$ cat config.mk
export PLATFORM = asap7
export DESIGN_NAME = da_interp
export DESIGN_NICKNAME = d
export VERILOG_FILES = /design/src/rtl/da_pkg.sv /design/src/rtl/da_interp_alu.sv /design/src/rtl/da_interp.sv
export SDC_FILE = /design/constraint.sdc
export NUM_CORES = 1
export LEC_CHECK = 0
export ABC_AREA = 0
export BUFFER_PORTS_ARGS = -buffer_cell BUFx2_ASAP7_75t_R
export CORE_MARGIN = 1
export CORE_UTILIZATION = 55
export CORNER = TC
export CTS_BUF_LIST = BUFx8_ASAP7_75t_R BUFx16f_ASAP7_75t_R
export DETAILED_ROUTE_END_ITERATION = 16
export PLACE_DENSITY = 0.88
export SETUP_SLACK_MARGIN = 15.0
export SYNTH_ARGS = -nofsm -noshare
export SYNTH_HDL_FRONTEND = slang
export SYNTH_SLANG_ARGS = --single-unit
$ cat constraint.sdc
# times in ps, capacitances in fF
create_clock -name clk_sys -period 936 [get_ports clk_sys]
set_clock_uncertainty 10 [all_clocks]
set_input_delay 187.2 -clock clk_sys [delete_from_list [all_inputs] [get_ports clk_sys]]
set_output_delay 187.2 -clock clk_sys [all_outputs]
set_load 2 [all_outputs]
$ cat src/rtl/da_pkg.sv
// Shared constants and encodings for the DAC-side interpolator.
package da_pkg;

  localparam int unsigned DW = 16;
  localparam int unsigned KW = 3;

  // Upsampling ratio selected by cfg_itp[1:0]; the value is also the shift amount.
  typedef enum logic [1:0] {
    ITP_X1 = 2'd0,
    ITP_X2 = 2'd1,
    ITP_X4 = 2'd2,
    ITP_X8 = 2'd3
  } itp_e;

  typedef enum logic [1:0] {
    EMPTY = 2'd0,
    FILL  = 2'd1,
    RUN   = 2'd2,
    UNDR  = 2'd3
  } state_e;

  // Last interpolation phase (N-1) for a given ratio.
  function automatic logic [KW-1:0] k_last(input itp_e mode);
    case (mode)
      ITP_X1:  k_last = KW'(0);
      ITP_X2:  k_last = KW'(1);
      ITP_X4:  k_last = KW'(3);
      default: k_last = KW'(7);
    endcase
  endfunction

endpackage

$ cat src/rtl/da_interp_alu.sv
// Linear interpolation datapath: out = prev + floor((cur - prev) * k / 2^s).
module da_interp_alu #(
  parameter int unsigned DW = 16,
  parameter int unsigned KW = 3
) (
  input  logic [DW-1:0] prev,
  input  logic [DW-1:0] cur,
  input  logic [KW-1:0] k,
  input  logic [1:0]    s,
  output logic [DW-1:0] out
);

  // Signed difference is DW+1 bits, zero-extended k is KW+1 bits.
  localparam int unsigned PW = DW + KW + 2;

  logic signed [DW:0]   diff;
  logic signed [PW-1:0] prod;
  logic signed [PW-1:0] step;

  // Result always lies between prev and cur, so plain truncation is exact.
  always_comb begin
    diff = $signed({1'b0, cur}) - $signed({1'b0, prev});
    prod = PW'(diff) * $signed(PW'({1'b0, k}));
    step = prod >>> s;
    out  = DW'(PW'(prev) + step);
  end

endmodule

$ cat src/rtl/da_interp.sv
// DAC-rate interpolator: one-entry input hold register, linear upsampling x1..x8,
// one output per DAC tick, sticky underrun flag.
module da_interp #(
  parameter int unsigned DW = 16,
  parameter int unsigned KW = 3
) (
  input  logic          clk_sys,
  input  logic          rst_n,
  input  logic [DW-1:0] da_data_i,
  input  logic          da_vld_i,
  output logic          da_rdy_o,
  input  logic          da_tick_i,
  output logic [DW-1:0] da_data_o,
  output logic          da_vld_o,
  input  logic [7:0]    cfg_itp,
  input  logic          clr_undr_i,
  output logic          undr_o
);

  import da_pkg::*;

  state_e        state;
  itp_e          mode_r;
  logic [DW-1:0] prev;
  logic [DW-1:0] cur;
  logic [DW-1:0] hold;
  logic          hold_vld;
  logic [KW-1:0] k;
  logic [DW-1:0] alu_out;
  logic          k_end;
  logic          consume;
  logic          cfg_unused;

  // Reserved configuration bits have no function.
  assign cfg_unused = ^cfg_itp[7:2];

  assign k_end = (k == k_last(mode_r));

  da_interp_alu #(
    .DW(DW),
    .KW(KW)
  ) u_alu (
    .prev(prev),
    .cur (cur),
    .k   (k),
    .s   (mode_r),
    .out (alu_out)
  );

  // Decide whether the FSM takes the held sample this cycle.
  always_comb begin
    consume = 1'b0;
    case (state)
      EMPTY, FILL, UNDR: consume = hold_vld;
      RUN:               consume = hold_vld & da_tick_i & k_end;
      default:           consume = 1'b0;
    endcase
  end

  // Hold register with registered ready; consume and accept are mutually exclusive.
  always_ff @(posedge clk_sys or negedge rst_n) begin
    if (!rst_n) begin
      hold     <= '0;
      hold_vld <= 1'b0;
      da_rdy_o <= 1'b1;
    end else if (consume) begin
      hold_vld <= 1'b0;
      da_rdy_o <= 1'b1;
    end else if (da_vld_i && da_rdy_o) begin
      hold     <= da_data_i;
      hold_vld <= 1'b1;
      da_rdy_o <= 1'b0;
    end
  end

  // Sample-pair FSM with registered output sample and strobe.
  always_ff @(posedge clk_sys or negedge rst_n) begin
    if (!rst_n) begin
      state     <= EMPTY;
      mode_r    <= ITP_X1;
      prev      <= '0;
      cur       <= '0;
      k         <= '0;
      da_data_o <= '0;
      da_vld_o  <= 1'b0;
    end else begin
      da_vld_o <= 1'b0;
      case (state)
        EMPTY: begin
          mode_r <= itp_e'(cfg_itp[1:0]);
          if (hold_vld) begin
            prev  <= hold;
            state <= FILL;
          end
        end
        FILL: begin
          if (hold_vld) begin
            cur   <= hold;
            k     <= '0;
            state <= RUN;
          end
        end
        RUN: begin
          if (da_tick_i) begin
            da_data_o <= alu_out;
            da_vld_o  <= 1'b1;
            if (!k_end) begin
              k <= k + KW'(1);
            end else if (hold_vld) begin
              prev   <= cur;
              cur    <= hold;
              k      <= '0;
              mode_r <= itp_e'(cfg_itp[1:0]);
            end else begin
              state <= UNDR;
            end
          end
        end
        UNDR: begin
          // A tick here repeats the old cur even if a new pair is loaded this cycle.
          if (da_tick_i) begin
            da_data_o <= cur;
            da_vld_o  <= 1'b1;
          end
          if (hold_vld) begin
            prev   <= cur;
            cur    <= hold;
            k      <= '0;
            mode_r <= itp_e'(cfg_itp[1:0]);
            state  <= RUN;
          end
        end
        default: state <= EMPTY;
      endcase
    end
  end

  // Sticky underrun flag; a tick in UNDR takes priority over the clear.
  always_ff @(posedge clk_sys or negedge rst_n) begin
    if (!rst_n) begin
      undr_o <= 1'b0;
    end else if (state == UNDR && da_tick_i) begin
      undr_o <= 1'b1;
    end else if (clr_undr_i) begin
      undr_o <= 1'b0;
    end
  end

endmodule
# Yosys cells after proc, flatten, opt, wreduce, memory -nomap -nowiden
# Cells that the tools add are included.
[classes] reduce_logical=19 addsub=3 bitwise=3 n_shift=1 eq_ne=12 muxes=36 n_mul=1
[ops] operator="$mux W16" count=9
[ops] operator="$pmux W16 S2" count=2
[ops] operator="$pmux W16 S3" count=1
[ops] operator="$mul A17 B4 Y21" count=1
[ops] operator="$sshr A21 B2 Y16" count=1
[ops] operator="$sub A16 B16 Y17" count=1
[ops] operator="$add A16 B16 Y16" count=1
[ops] operator="$mux W2" count=8
[ops] operator="$pmux W2 S3" count=2
[ops] operator="$ne A2 B2 Y1 const B" count=5
[ops] operator="$mux W3" count=3
[ops] operator="$pmux W3 S3" count=1
[ops] operator="$reduce_and A3 Y1" count=3
[ops] operator="$mux W1" count=8
[ops] operator="$reduce_bool A2 Y1" count=4
[ops] operator="$eq A2 B2 Y1 const B" count=3
[ops] operator="$pmux W3 S2" count=1
[ops] operator="$reduce_and A5 Y1" count=1
[ops] operator="$eq A2 B1 Y1 const B" count=2
[ops] operator="$logic_not A2 Y1" count=2
[ops] operator="$reduce_and A2 Y1" count=2
[ops] operator="$reduce_and A4 Y1" count=1
[ops] operator="$reduce_or A2 Y1" count=2
[ops] operator="$add A3 B1 Y3 const B" count=1
[ops] operator="8 further kinds" count=10
[word_totals] output_inout_bits=19 reg_bits=75 wordCells=86 input_bits=29

# Longest topological paths before layout
# Gate-level depths: netlist (run 1).
[depth] depth_word=7 ltp_mapped=32 ltp_nobuf=31

# Hierarchy
# From an unflattened synthesis (run 1), not the netlist that was laid out.
[hier_totals] hier_cells=1042 hier_area_um2=130.899
[modules_own_cells] module="da_interp_alu" n_inst=1 area_per_inst_um2=73.469 cells_per_inst=648 seq_area_each_um2=0.000
[modules_own_cells] module="da_interp" n_inst=1 area_per_inst_um2=57.431 cells_per_inst=394 seq_area_each_um2=28.431

# Worst setup path after synthesis (run 1)
# Ideal clock, no wire load.
[synth_timing] path_kind="reg2reg" start="register prev[0]" end="register da_data_o[15]" stages_incl_launch_ff=31 required_time_ps=907.2 path_buffers=1 arrival_time_ps=931.3 synth_period_minus_slack_ps=960.1 setup_slack_ps=-24.1 setup_ps=18.8 cell_sequence="DFFASRHQNx1 -> INVx1 -> AND2x2 -> FAx1 -> MAJx2 -> MAJx2 -> XOR2x2 -> AND2x2 -> XNOR2x2 -> FAx1 -> OA22x2 -> INVx1 -> NOR2x1 -> AO21x1 -> INVx1 -> OA21x2 -> BUFx2 -> OAI22x1 -> OAI21x1 -> AO221x1 -> AO221x1 -> AO21x1 -> NAND2x1 -> MAJx2 -> FAx1 -> OR2x2 -> OA211x2 -> AO21x1 -> XNOR2x2 -> AND5x1 -> OR3x1"
[synth_via] elab_chain_cells=6
[synth_lines] item="from (decl)" line_no="da_interp.sv:24" text="logic [DW-1:0] prev;"
[synth_lines] item="from (signal assigned)" line_no="da_interp.sv:92" text="prev <= hold;"
[synth_lines] item="from (signal assigned)" line_no="da_interp.sv:110" text="prev <= cur;"
[synth_lines] item="from (signal assigned)" line_no="da_interp.sv:126" text="prev <= cur;"
[synth_lines] item="$sub A16 B16 Y17" line_no="da_interp_alu.sv:22" text="diff = $signed({1'b0, cur}) - $signed({1'b0, prev});"
[synth_lines] item="$mul A17 B4 Y21" line_no="da_interp_alu.sv:23" text="prod = PW'(diff) * $signed(PW'({1'b0, k}));"
[synth_lines] item="$sshr A21 B2 Y16" line_no="da_interp_alu.sv:24" text="step = prod >>> s;"
[synth_lines] item="$add A16 B16 Y16 *" line_no="da_interp_alu.sv:25" text="out = DW'(PW'(prev) + step);"
[synth_lines] item="$mux W16 *" line_no="da_interp.sv:104" text="if (da_tick_i) begin"
[synth_lines] item="$pmux W16 S2 *" line_no="da_interp.sv:88" text="case (state)"
[synth_lines] item="to (signal assigned)" line_no="da_interp.sv:105" text="da_data_o <= alu_out;"
[synth_lines] item="to (signal assigned)" line_no="da_interp.sv:122" text="da_data_o <= cur;"
[synth_lines] item="to (decl)" line_no="da_interp.sv:13" text="output logic [DW-1:0] da_data_o,"
# Mark *: on every way between the ends. The rest lies on a longest branch, timed or not. The select of a mux whose other input is x is not followed.
# A chain may end at the register's enable or synchronous reset.

# Worst setup path after layout (run 1)
# Ends and elaborated chain as after synthesis.

==> reports/metrics.cfg, run 1 <==
[drt]
dr_wl_m4_microns=309
drtIter0Drc=240
route.detailed.drc=0
vias=9186
wl_m2_microns=836
drt_wl_total_microns=2598
antenna_left=0
routed_via_density=7.851
first_pass_iters=4
routed-wl-m3_microns=1421
wl_per_cell_microns=2.221

[setup_path]
arrival_ps=972
path_max_fanout=4
cp_slowest_cell=DFFASRHQNx1
worstReg2RegStart=prev[0]$_DFFE_PN0P_
crit_type=register to register
startpoint=prev[0]$_DFFE_PN0P_
cp.required_ps=978
slowest_delay_ps=66
reg2regPathDepth=29
cp-end-kind=register
cp-start-kind=register

[worst_hold_path]
min-delay-start=da_data_o[11]$_DFFE_PN0P_
min_path_type=register to register
whs_path_depth=1

[job]
drv_cap=0

[cts]
cts_root_buf=BUFx8
clock_path_buffers=2
h-tree-depth=3
path_clk_slew_ps=19
numCtsBuffers=9
cts_tree=done
clock_latency_ps=58
clock-sinks=75

[floorplanning]
dieArea_sq_um=280.0
die_h_microns=16.73
initial_utilization=0.5575
core_sq_um=214.2
rows=54
die_w_microns=16.73
io_pins=48

[layout]
n_fill_cell=993
final_nets=1102
diodes=0
final-seq-area_sq_um=28.43
layout-drive-gt1-share=0.3992
multi_input_area_sq_um=83.40
area.growth.synth_to_final_pct=11.63

[global_routing]
grt_use_m3=0.2533
grt_pass1_vias=8272
grt_pass1_wl_microns=4133
grt_max_degree=76
top_usage_layer=M3
grt_overflow=0
track_usage=0.1128
m2_usage=0.2529
m4_usage=0.02364

[placement]
gp_congestion=0.6133
io_buffers=41
dpl.hpwl_microns=1978

[run_status]
status=finished clean

[yosys]
ys_warn_count=1
synth.avg_cell_area_sq_um=0.1293
synth_ff_type=DFFASRHQNx1
syn_inst=923
synth.yosys.seq_area_share=0.2382
synth-seq-cells=75
ys_types=46
synthArstFlopShare=1.000
syn-cell-area_sq_um=119.4

[sta]
worst_pin_slew_ps=273.8
post-route-min-period_ps=930.0
period_share=0.9936
hold_slack_ps=46.68
hold_viol=0
slew_headroom=0.1445
fmax_mhz=1075
setup_viol=0
final_max_slew_viol_count=0
rsz0062_at_grt=true

## logic make-up after synthesis
kind of cell,Yosys count,share of synthesized area
other,1,0.0003664
XOR/XNOR,84,0.1132
adder cells (fa/ha/maj),41,0.05484
AO/OA/AOI/OAI,294,0.3090
flip-flops,75,0.2382
AND/OR/NAND/NOR,288,0.2204
buffers and inverters,140,0.06400
## metrics by stage
stage / cell area (sq um) / setup TNS, ps / instances / setup slack (ps) / utilization
2_1_floorplan: 122.8 / -0.3114 / 997 / -0.3114 / -
3_3_place_gp: 128.6 / -22.62 / 1136 / -13.00 / 0.6007
3_5_place_dp: 128.8 / -47.59 / 1137 / -25.63 / 0.6016
4_1_cts: 132.4 / 0 / 1160 / 12.13 / 0.6182
5_1_grt: 133.3 / -31.52 / 1170 / -16.05 / 0.6223
6_report: 133.3 / 0 / 1170 / 5.972 / 0.6223
## cells in the mapped netlist (7+ instances only)
library cell  count  area, sq um
AND3x1           22        1.925
XNOR2x2          67        10.75
OR2x2            26        2.274
AO211x2          11        2.566
INVx1            92        4.024
AND2x2           53        4.636
OA31x2            7        1.531
OA211x2          28        3.266
OR4x1            13        1.327
DFFASRHQNx1      75        28.43
AO21x1           59        5.161
NOR2x1           44        3.849
AOI211x1         21        3.674
XOR2x2           14        2.245
FAx1             16        3.266
NAND2x1          80        6.998
MAJx2            25        3.281
OA21x2           65        6.634
OAI21x1          20        2.333
AOI21x1          25        2.916
AO221x1          18        2.624
AO22x1           13        1.706
BUFx2            42        3.062
OR3x1            29        2.537
## critical path, delay by kind of cell (launching register included)
kind	cells	cell delay [ps]
xor gates and xnor gates	4	146
AOI/OAI and AO/OA	9	301
and+or+nand+nor	7	168
buffers and inverters	5	83
adders and majority gates	4	146
DFF	1	66
## layer usage
layer | part of all wire | up-vias
M1 | - | 3380
M2 | 0.32 | 5104
M3 | 0.55 | 654
M4 | 0.12 | 48
M5 | 0.012 | 0
M6 | 0 | 0
M7 | 0 | -
## cell type report
cell class / instances / share of cell area
multi-input combinational: 707 / 0.6258
tap: 108 / 0.02363
timing repair buffer: 96 / 0.05985
inverter: 93 / 0.03085
tie: 75 / 0.02462
clock inverter: 7 / 0.01007
sequential: 75 / 0.2133
clock buffer: 9 / 0.01182
## worst paths after layout
check	slack [ps]	end
min in group asynchronous	159	da_vld_o$_DFF_PN0_
worst max register to register	6	da_data_o[15]$_DFFE_PN0P_
worst min-delay path	47	da_data_o[11]$_DFFE_PN0P_
worst max-delay path	6	da_data_o[15]$_DFFE_PN0P_
max in group asynchronous	633	da_rdy_o$_DFFE_PN1P_
worst min register to register	47	da_data_o[11]$_DFFE_PN0P_
## timing repair
action,CTS,global route
resized for setup,1,0
setup endpoints to repair,3,4
endpoints found under the hold margin,0,0
pin swaps,9,13
hold buffers,0,0
setup buffers,7,10
## cell usage in the layout (no fill, tap or decap), types with 5 or more instances in the layout
master       count
AND4x1           5
NAND2x1         80
INVx1           90
BUFx8            9
XNOR2x2         67
FAx1            16
OAI21x1         20
MAJx2           25
DFFASRHQNx1     75
NOR3x1           5
AO221x1         17
AO22x1          13
BUFx3           53
AOI211x1        21
TIEHIx1         75
AOI21x1         25
OA21x2          65
NOR2x1          44
OR2x2           26
BUFx2           41
AND3x1          22
OR4x1           13
AND2x2          51
AO21x1          59
OA31x2           7
AO211x2         11
OA211x2         28
XOR2x2          14
OR3x1           29
## flip-flops by register name (all words and copies together) (netlist names)
name       cells
da_rdy_o       1
mode_r         2
da_data_o     16
cur           16
prev          16
state          2
hold_vld       1
hold          16
da_vld_o       1
k              3
undr_o         1
Power of run 1 is not shown: default switching activity piles up to over one toggle a cycle in this logic, so the estimate is an artifact.
==> run 2: changes to the inputs <==
--- a/config.mk
+++ b/config.mk
@@ -11,6 +11,7 @@
 export CORE_UTILIZATION = 55
 export CORNER = TC
 export CTS_BUF_LIST = BUFx8_ASAP7_75t_R BUFx16f_ASAP7_75t_R
+export CTS_CLUSTER_DIAMETER = 30
 export DETAILED_ROUTE_END_ITERATION = 16
 export PLACE_DENSITY = 0.88
 export SETUP_SLACK_MARGIN = 15.0
==> constraint.sdc (replaced) <==
# times in ps, capacitances in fF
create_clock -name clk_sys -period 840 [get_ports clk_sys]
set_clock_uncertainty 10 [all_clocks]
set_input_delay 168 -clock clk_sys [delete_from_list [all_inputs] [get_ports clk_sys]]
set_output_delay 168 -clock clk_sys [all_outputs]
set_load 2 [all_outputs]
==> run 2 against run 1 <==
Compared with the run above:
- the run now ends with setup timing unresolved
- hold slack lost 0.41 ps
- global-route usage increased by 0.60 points
- via count up 4.9%
- utilization is 5.2 points higher
- wire length rose by 5.1%
- sequential share of layout area fell by 1.7 points
- maximum frequency up 1.3%
- clock-buffer cell count did not move
- worst setup slack worse by 84 ps
- critical endpoint unchanged
==> reports/metrics.cfg, run 2 (synthesized netlist as in run 1, its figures left out) <==
[run_status]
status=finished, violations left
violations=setup timing

[cts]
cts_tree=done
h-tree-depth=3  ; unchanged
clock_path_buffers=2  ; unchanged
cts_root_buf=BUFx8
ctsHoldBuffers=0  ; unchanged
clock-sinks=75  ; unchanged
numCtsBuffers=9  ; unchanged
path_clk_slew_ps=20  ; about the same
clock_latency_ps=58  ; about the same

[layout]
area.growth.synth_to_final_pct=21.01
diodes=0  ; unchanged
n_fill_cell=974  ; -1.9%
layout-drive-gt1-share=0.4646  ; +0.06534
final_cell_mix=BUFx3, INVx1, NAND2x1
final_nets=1226  ; +11%
final_common_cell=BUFx3

[setup_path]
cp-end-kind=register
reg2regPathDepth=30  ; +3.4%
arrival_ps=947  ; -25 ps
cp_slowest_cell=DFFASRHQNx1
cp.required_ps=868  ; -109 ps
path_max_fanout=4  ; unchanged
cp-start-kind=register
r2r_end=da_data_o[15]$_DFFE_PN0P_
slowest_delay_ps=68  ; +2 ps
reg2reg_slack_ps=-78  ; -84 ps
crit_type=register to register
worstReg2RegStart=prev[0]$_DFFE_PN0P_

[worst_hold_path]
min_to=da_data_o[11]$_DFFE_PN0P_
whs_path_depth=1  ; unchanged
min-delay-start=da_data_o[11]$_DFFE_PN0P_
min_path_type=register to register

[drt]
first_pass_iters=4  ; unchanged
drtIter0Drc=211  ; -12%
antenna_left=0  ; unchanged
dr_wl_m4_microns=308  ; -0.32%
wl_per_cell_microns=2.110  ; -5.0%
routed_via_density=7.448  ; -5.1%
route.detailed.drc=0  ; unchanged
vias=9638  ; +4.9%
routed-wl-m3_microns=1522  ; +7.1%
drt_wl_total_microns=2730  ; +5.1%
wl_m2_microns=846  ; +1.2%

[global_routing]
grt_pass1_wl_microns=4346  ; +5.2%
grt_overflow=0  ; unchanged
track_usage=0.1188  ; +0.006019
grt_pass1_vias=8936  ; +8.0%
grt_max_degree=46  ; -39%

[sta]
hold_viol=0  ; unchanged
fmax_mhz=1089  ; +1.3%
fin_setup_tns_ps=-403.2  ; -403.2 ps
worst_pin_slew_ps=272.6  ; -1.193 ps
worst_slack_ps=-78.42  ; -84.39 ps
final_max_slew_viol_count=0  ; unchanged
setup_viol=7  ; +7
rsz0062_at_grt=true
post-route-min-period_ps=918.4  ; -11.61 ps
slew_headroom=0.1482  ; +0.003730
period_share=1.093  ; +0.09974

[floorplanning]
dieArea_sq_um=280.0  ; unchanged
initial_utilization=0.5575  ; unchanged
rows=54  ; unchanged
die_w_microns=16.73  ; unchanged
core_sq_um=214.2  ; unchanged
die_h_microns=16.73  ; unchanged
io_pins=48  ; unchanged

[placement]
dpl_worst_slack_ps=-91.71  ; -66.08 ps
io_buffers=41  ; unchanged
dpl.hpwl_microns=2176  ; +10%
gp_congestion=0.6141  ; +0.13%

[job]
drv_cap=0  ; unchanged

==> run 2: changes by cell type in the layout (fill, tap and decap cells not counted), moves of 2 or more <==
cell    delta
INVx8      +2
BUFx3    +116
AO22x1     -2
BUFx6f     +9
AO22x2     +2
==> run 2: what timing repair did <==
item | 4_1_cts | 5_1_grt
setup buffers | 12 | 3
setup endpoints to repair | 8 | 9
pin swaps | 32 | 11
cloned | 0 | 0
resized for setup | 1 | 3
==> run 2: layout make-up <==
cell class | count | area, sq um | share of cell area
multi-input cells | 707 | 83.65 | 0.5790
flip-flops and latches | 75 | 28.43 | 0.1968
repair buffers | 220 | 19.23 | 0.1331
inverters | 93 | 4.112 | 0.02846
tie cells | 75 | 3.281 | 0.02271
well taps | 108 | 3.149 | 0.02180
clock buffers | 9 | 1.575 | 0.01090
clock inverters | 7 | 1.035 | 0.007166
==> run 2: per-layer routing <==
layer | GRT usage | up-vias | share of wire
M2 | 0.2524 | 5227 | 0.31
M6 | 0 | 0 | 0.0026
M1 | - | 3630 | -
M7 | 0 | - | 0
M4 | 0.02392 | 59 | 0.11
M3 | 0.2745 | 716 | 0.56
M5 | 0.02002 | 6 | 0.016
==> run 2: per-stage QoR <==
stage | hold slack, ps | area, sq um | cells | util
floorplan | 44.71 | 122.9 | 997 | -
global placement | 46.20 | 140.1 | 1263 | 0.6544
detailed placement | 46.99 | 140.4 | 1265 | 0.6558
CTS | 46.44 | 144.1 | 1292 | 0.6729
global route | 47.97 | 144.5 | 1294 | 0.6746
finish | 46.28 | 144.5 | 1294 | 0.6746
==> run 2: worst max-delay path by stage <==
stage,depth (start not counted),slack [ps],startpoint,end
2_1_floorplan,30,-96,prev[0]$_DFFE_PN0P_,da_data_o[15]$_DFFE_PN0P_
3_3_place_gp,29,-76,prev[0]$_DFFE_PN0P_,da_data_o[15]$_DFFE_PN0P_
3_5_place_dp,29,-92,prev[0]$_DFFE_PN0P_,da_data_o[15]$_DFFE_PN0P_
4_1_cts,31,-72,prev[0]$_DFFE_PN0P_,da_data_o[14]$_DFFE_PN0P_
5_1_grt,30,-109,prev[0]$_DFFE_PN0P_,da_data_o[15]$_DFFE_PN0P_
6_report,30,-78,prev[0]$_DFFE_PN0P_,da_data_o[15]$_DFFE_PN0P_
==> run 2: worst max-delay path, delay by kind of cell (launching register included) <==
kind,cells,cell delay (ps)
compound gates,10,276
fa+ha+maj,6,222
simple gates,7,152
xor+xnor,3,108
flops,1,68
buf+inv,4,59
Power of run 2 is left out for the same reason.
==> run 3: changes to the inputs <==
--- a/config.mk
+++ b/config.mk
@@ -7,6 +7,7 @@
 export LEC_CHECK = 0
 export ABC_AREA = 0
 export BUFFER_PORTS_ARGS = -buffer_cell BUFx2_ASAP7_75t_R
+export CORE_ASPECT_RATIO = 2
 export CORE_MARGIN = 1
 export CORE_UTILIZATION = 55
 export CORNER = TC
@@ -17,4 +18,6 @@
 export SETUP_SLACK_MARGIN = 15.0
 export SYNTH_ARGS = -nofsm -noshare
 export SYNTH_HDL_FRONTEND = slang
+export SYNTH_HIERARCHICAL = 1
+export SYNTH_MINIMUM_KEEP_SIZE = 0
 export SYNTH_SLANG_ARGS = --single-unit
==> run 3 against run 2 <==
Compared with the run above:
- the flow still finishes with violations (setup timing)
- cell count rose by 17%
- first-iteration DRC count shrank 8.1%
- final area is 11% higher
- sequential share of layout area decreased by 2.0 points
- area after synthesis rose by 9.6%
- utilization grew 1.2 points
- wire length is 22% higher
- die area rose by 9.8%
- highest routed layer is now M5
==> reports/metrics.cfg, run 3 <==
[sta]
worst_slack_ps=-156.6  ; -78.20 ps
period_share=1.186  ; +0.09309
post-route-min-period_ps=996.6  ; +78.20 ps
hold_viol=0  ; unchanged
rsz0062_at_grt=true
fmax_mhz=1003  ; -7.8%
slew_headroom=0.3392  ; +0.1910
hold_slack_ps=48.02  ; +1.742 ps
worst_pin_slew_ps=211.4  ; -61.13 ps
final_max_slew_viol_count=0  ; unchanged
fin_setup_tns_ps=-943.7  ; -540.5 ps
setup_viol=10  ; +3

[drt]
dr_wl_m4_microns=233  ; -24%
drtIter0Drc=194  ; -8.1%
antenna_left=0  ; unchanged
routed_via_density=7.397  ; -0.68%
drt_wl_total_microns=3335  ; +22%
routed-wl-m3_microns=2069  ; +36%
wl_per_cell_microns=2.206  ; +4.5%
first_pass_iters=4  ; unchanged
route.detailed.drc=0  ; unchanged
vias=11185  ; +16%
wl_m2_microns=839  ; -0.83%

[cts]
numCtsBuffers=9  ; unchanged
cts_tree=done
cts_root_buf=BUFx8
clock_latency_ps=55  ; -3 ps
clock_path_buffers=2  ; unchanged
clock-sinks=75  ; unchanged
h-tree-depth=3  ; unchanged
path_clk_slew_ps=17  ; -3 ps

[global_routing]
grt_overflow=0  ; unchanged
grt_pass1_vias=10693  ; +20%
grt_pass1_wl_microns=4906  ; +13%
grt_max_degree=47  ; +2.2%
track_usage=0.1235  ; +0.004683

[yosys]
ys_warn_count=33  ; +32
synth_most_common_cell=INVx1
synth-seq-cells=75  ; unchanged
synth_top_area_share=0.2172  ; -0.02096
synth.area.top_cells=DFFASRHQNx1, XNOR2x2, AND2x2
syn-cell-area_sq_um=130.9  ; +9.6%
post-synth-top-area-cell=DFFASRHQNx1
synth.yosys.seq_area_share=0.2172  ; -0.02096
synthArstFlopShare=1.000  ; unchanged
syn_inst=1042  ; +13%
synth_commonest_cells=INVx1, AND2x2, DFFASRHQNx1
synth.avg_cell_area_sq_um=0.1256  ; -2.9%
ys_types=50  ; +8.7%
synth_ff_type=DFFASRHQNx1

[setup_path]
path_max_fanout=4  ; unchanged
cp_slowest_cell=DFFASRHQNx1
cp-end-kind=register
cp_common_cell=FAx1
crit_type=register to register
cp.required_ps=863  ; -6 ps
cp-start-kind=register
slowest_delay_ps=66  ; about the same
arrival_ps=1019  ; +73 ps

[placement]
gp_congestion=0.5935  ; -3.4%
dpl.hpwl_microns=2581  ; +19%
io_buffers=41  ; unchanged
dpl_worst_slack_ps=-169.9  ; -78.18 ps

[floorplanning]
rows=80  ; +48%
io_pins=48  ; unchanged
initial_utilization=0.5583  ; +0.0008715
dieArea_sq_um=307.4  ; +9.8%
die_h_microns=23.82  ; +42%
die_w_microns=12.91  ; -23%
core_sq_um=234.4  ; +9.5%

[layout]
area.growth.synth_to_final_pct=22.98
diodes=0  ; unchanged
layout-drive-gt1-share=0.4719  ; +0.007307
final_nets=1398  ; +14%
final_cell_mix=BUFx3, INVx1, AND2x2
final_util=0.6866  ; +0.01206
final_common_cell=BUFx3

[job]
drv_cap=0  ; unchanged

[run_status]
violations=setup timing
status=finished, violations left

[worst_hold_path]
min_path_type=register to register

## run 3: changes by cell type in the layout (fill, tap and decap cells not counted), moves of 17 or more
| cell | change |
|---|---|
| AND2x2 | +32 |
| OA21x2 | -33 |
| BUFx3 | +53 |
| INVx1 | +35 |
| NOR2x1 | -21 |
| NAND2x1 | -17 |
| AOI21x1 | +25 |
| AND3x1 | +39 |
## run 3: path summary, 6_finish.rpt
path	startpoint	end	slack, ps	cells past startpoint
max in group asynchronous	rst_n	da_rdy_o$_DFFE_PN1P_	546	2
min in group asynchronous	rst_n	prev[2]$_DFFE_PN0P_	134	1
hold reg to reg	da_rdy_o$_DFFE_PN1P_	da_rdy_o$_DFFE_PN1P_	48	1
hold / removal	da_rdy_o$_DFFE_PN1P_	da_rdy_o$_DFFE_PN1P_	48	1
setup reg to reg	cur[0]$_DFFE_PN0P_	da_data_o[13]$_DFFE_PN0P_	-157	32
setup / recovery	cur[0]$_DFFE_PN0P_	da_data_o[13]$_DFFE_PN0P_	-157	32
## run 3: layer usage
metal,part of all wire,vias to the layer above,GRT usage
M7,0,-,0
M4,0.070,150,0.01282
M5,0.058,0,0.05487
M1,-,4120,-
M3,0.62,801,0.3208
M2,0.25,6114,0.1972
M6,0,0,0
## run 3: worst max-delay path, delay by kind of cell (launching register included)
family	cells	cell delay [ps]
and+or+nand+nor	6	130
xor gates and xnor gates	3	114
buffers and inverters	6	110
DFF	1	66
AOI/OAI and AO/OA	7	214
adders and majority gates	10	324
## run 3: cell families after synthesis
family                   share of synthesized area
AO/OA/AOI/OAI                               0.3018
AND/OR/NAND/NOR                             0.2390
flip-flops                                  0.2172
other                                    0.0003342
adder cells (fa/ha/maj)                    0.05937
XOR/XNOR                                    0.1021
buffers and inverters                      0.08008
## run 3: repair_timing
item / CTS / global route
pin swaps: 32 / 49
setup endpoints to repair: 11 / 11
resized for setup: 7 / 9
hold buffers: 0 / 0
setup buffers: 13 / 16
## run 3: area by class of cell
class,count,area (sq um)
sequential,75,28.43
tie,75,3.281
clock inverter,7,0.5395
timing repair buffer,273,23.87
clock buffer,9,1.575
multi-input combinational,779,92.61
inverter,134,6.007
fill,937,73.47
tap,160,4.666
## run 3: metrics by stage
step | cell area [sq um] | instances
after global routing | 161.0 | 1512
after detailed placement | 156.3 | 1474
final | 161.0 | 1512
after CTS | 159.7 | 1502
after floorplan | 134.5 | 1116
after global placement | 156.3 | 1474
Power of run 3 is left out for the same reason.
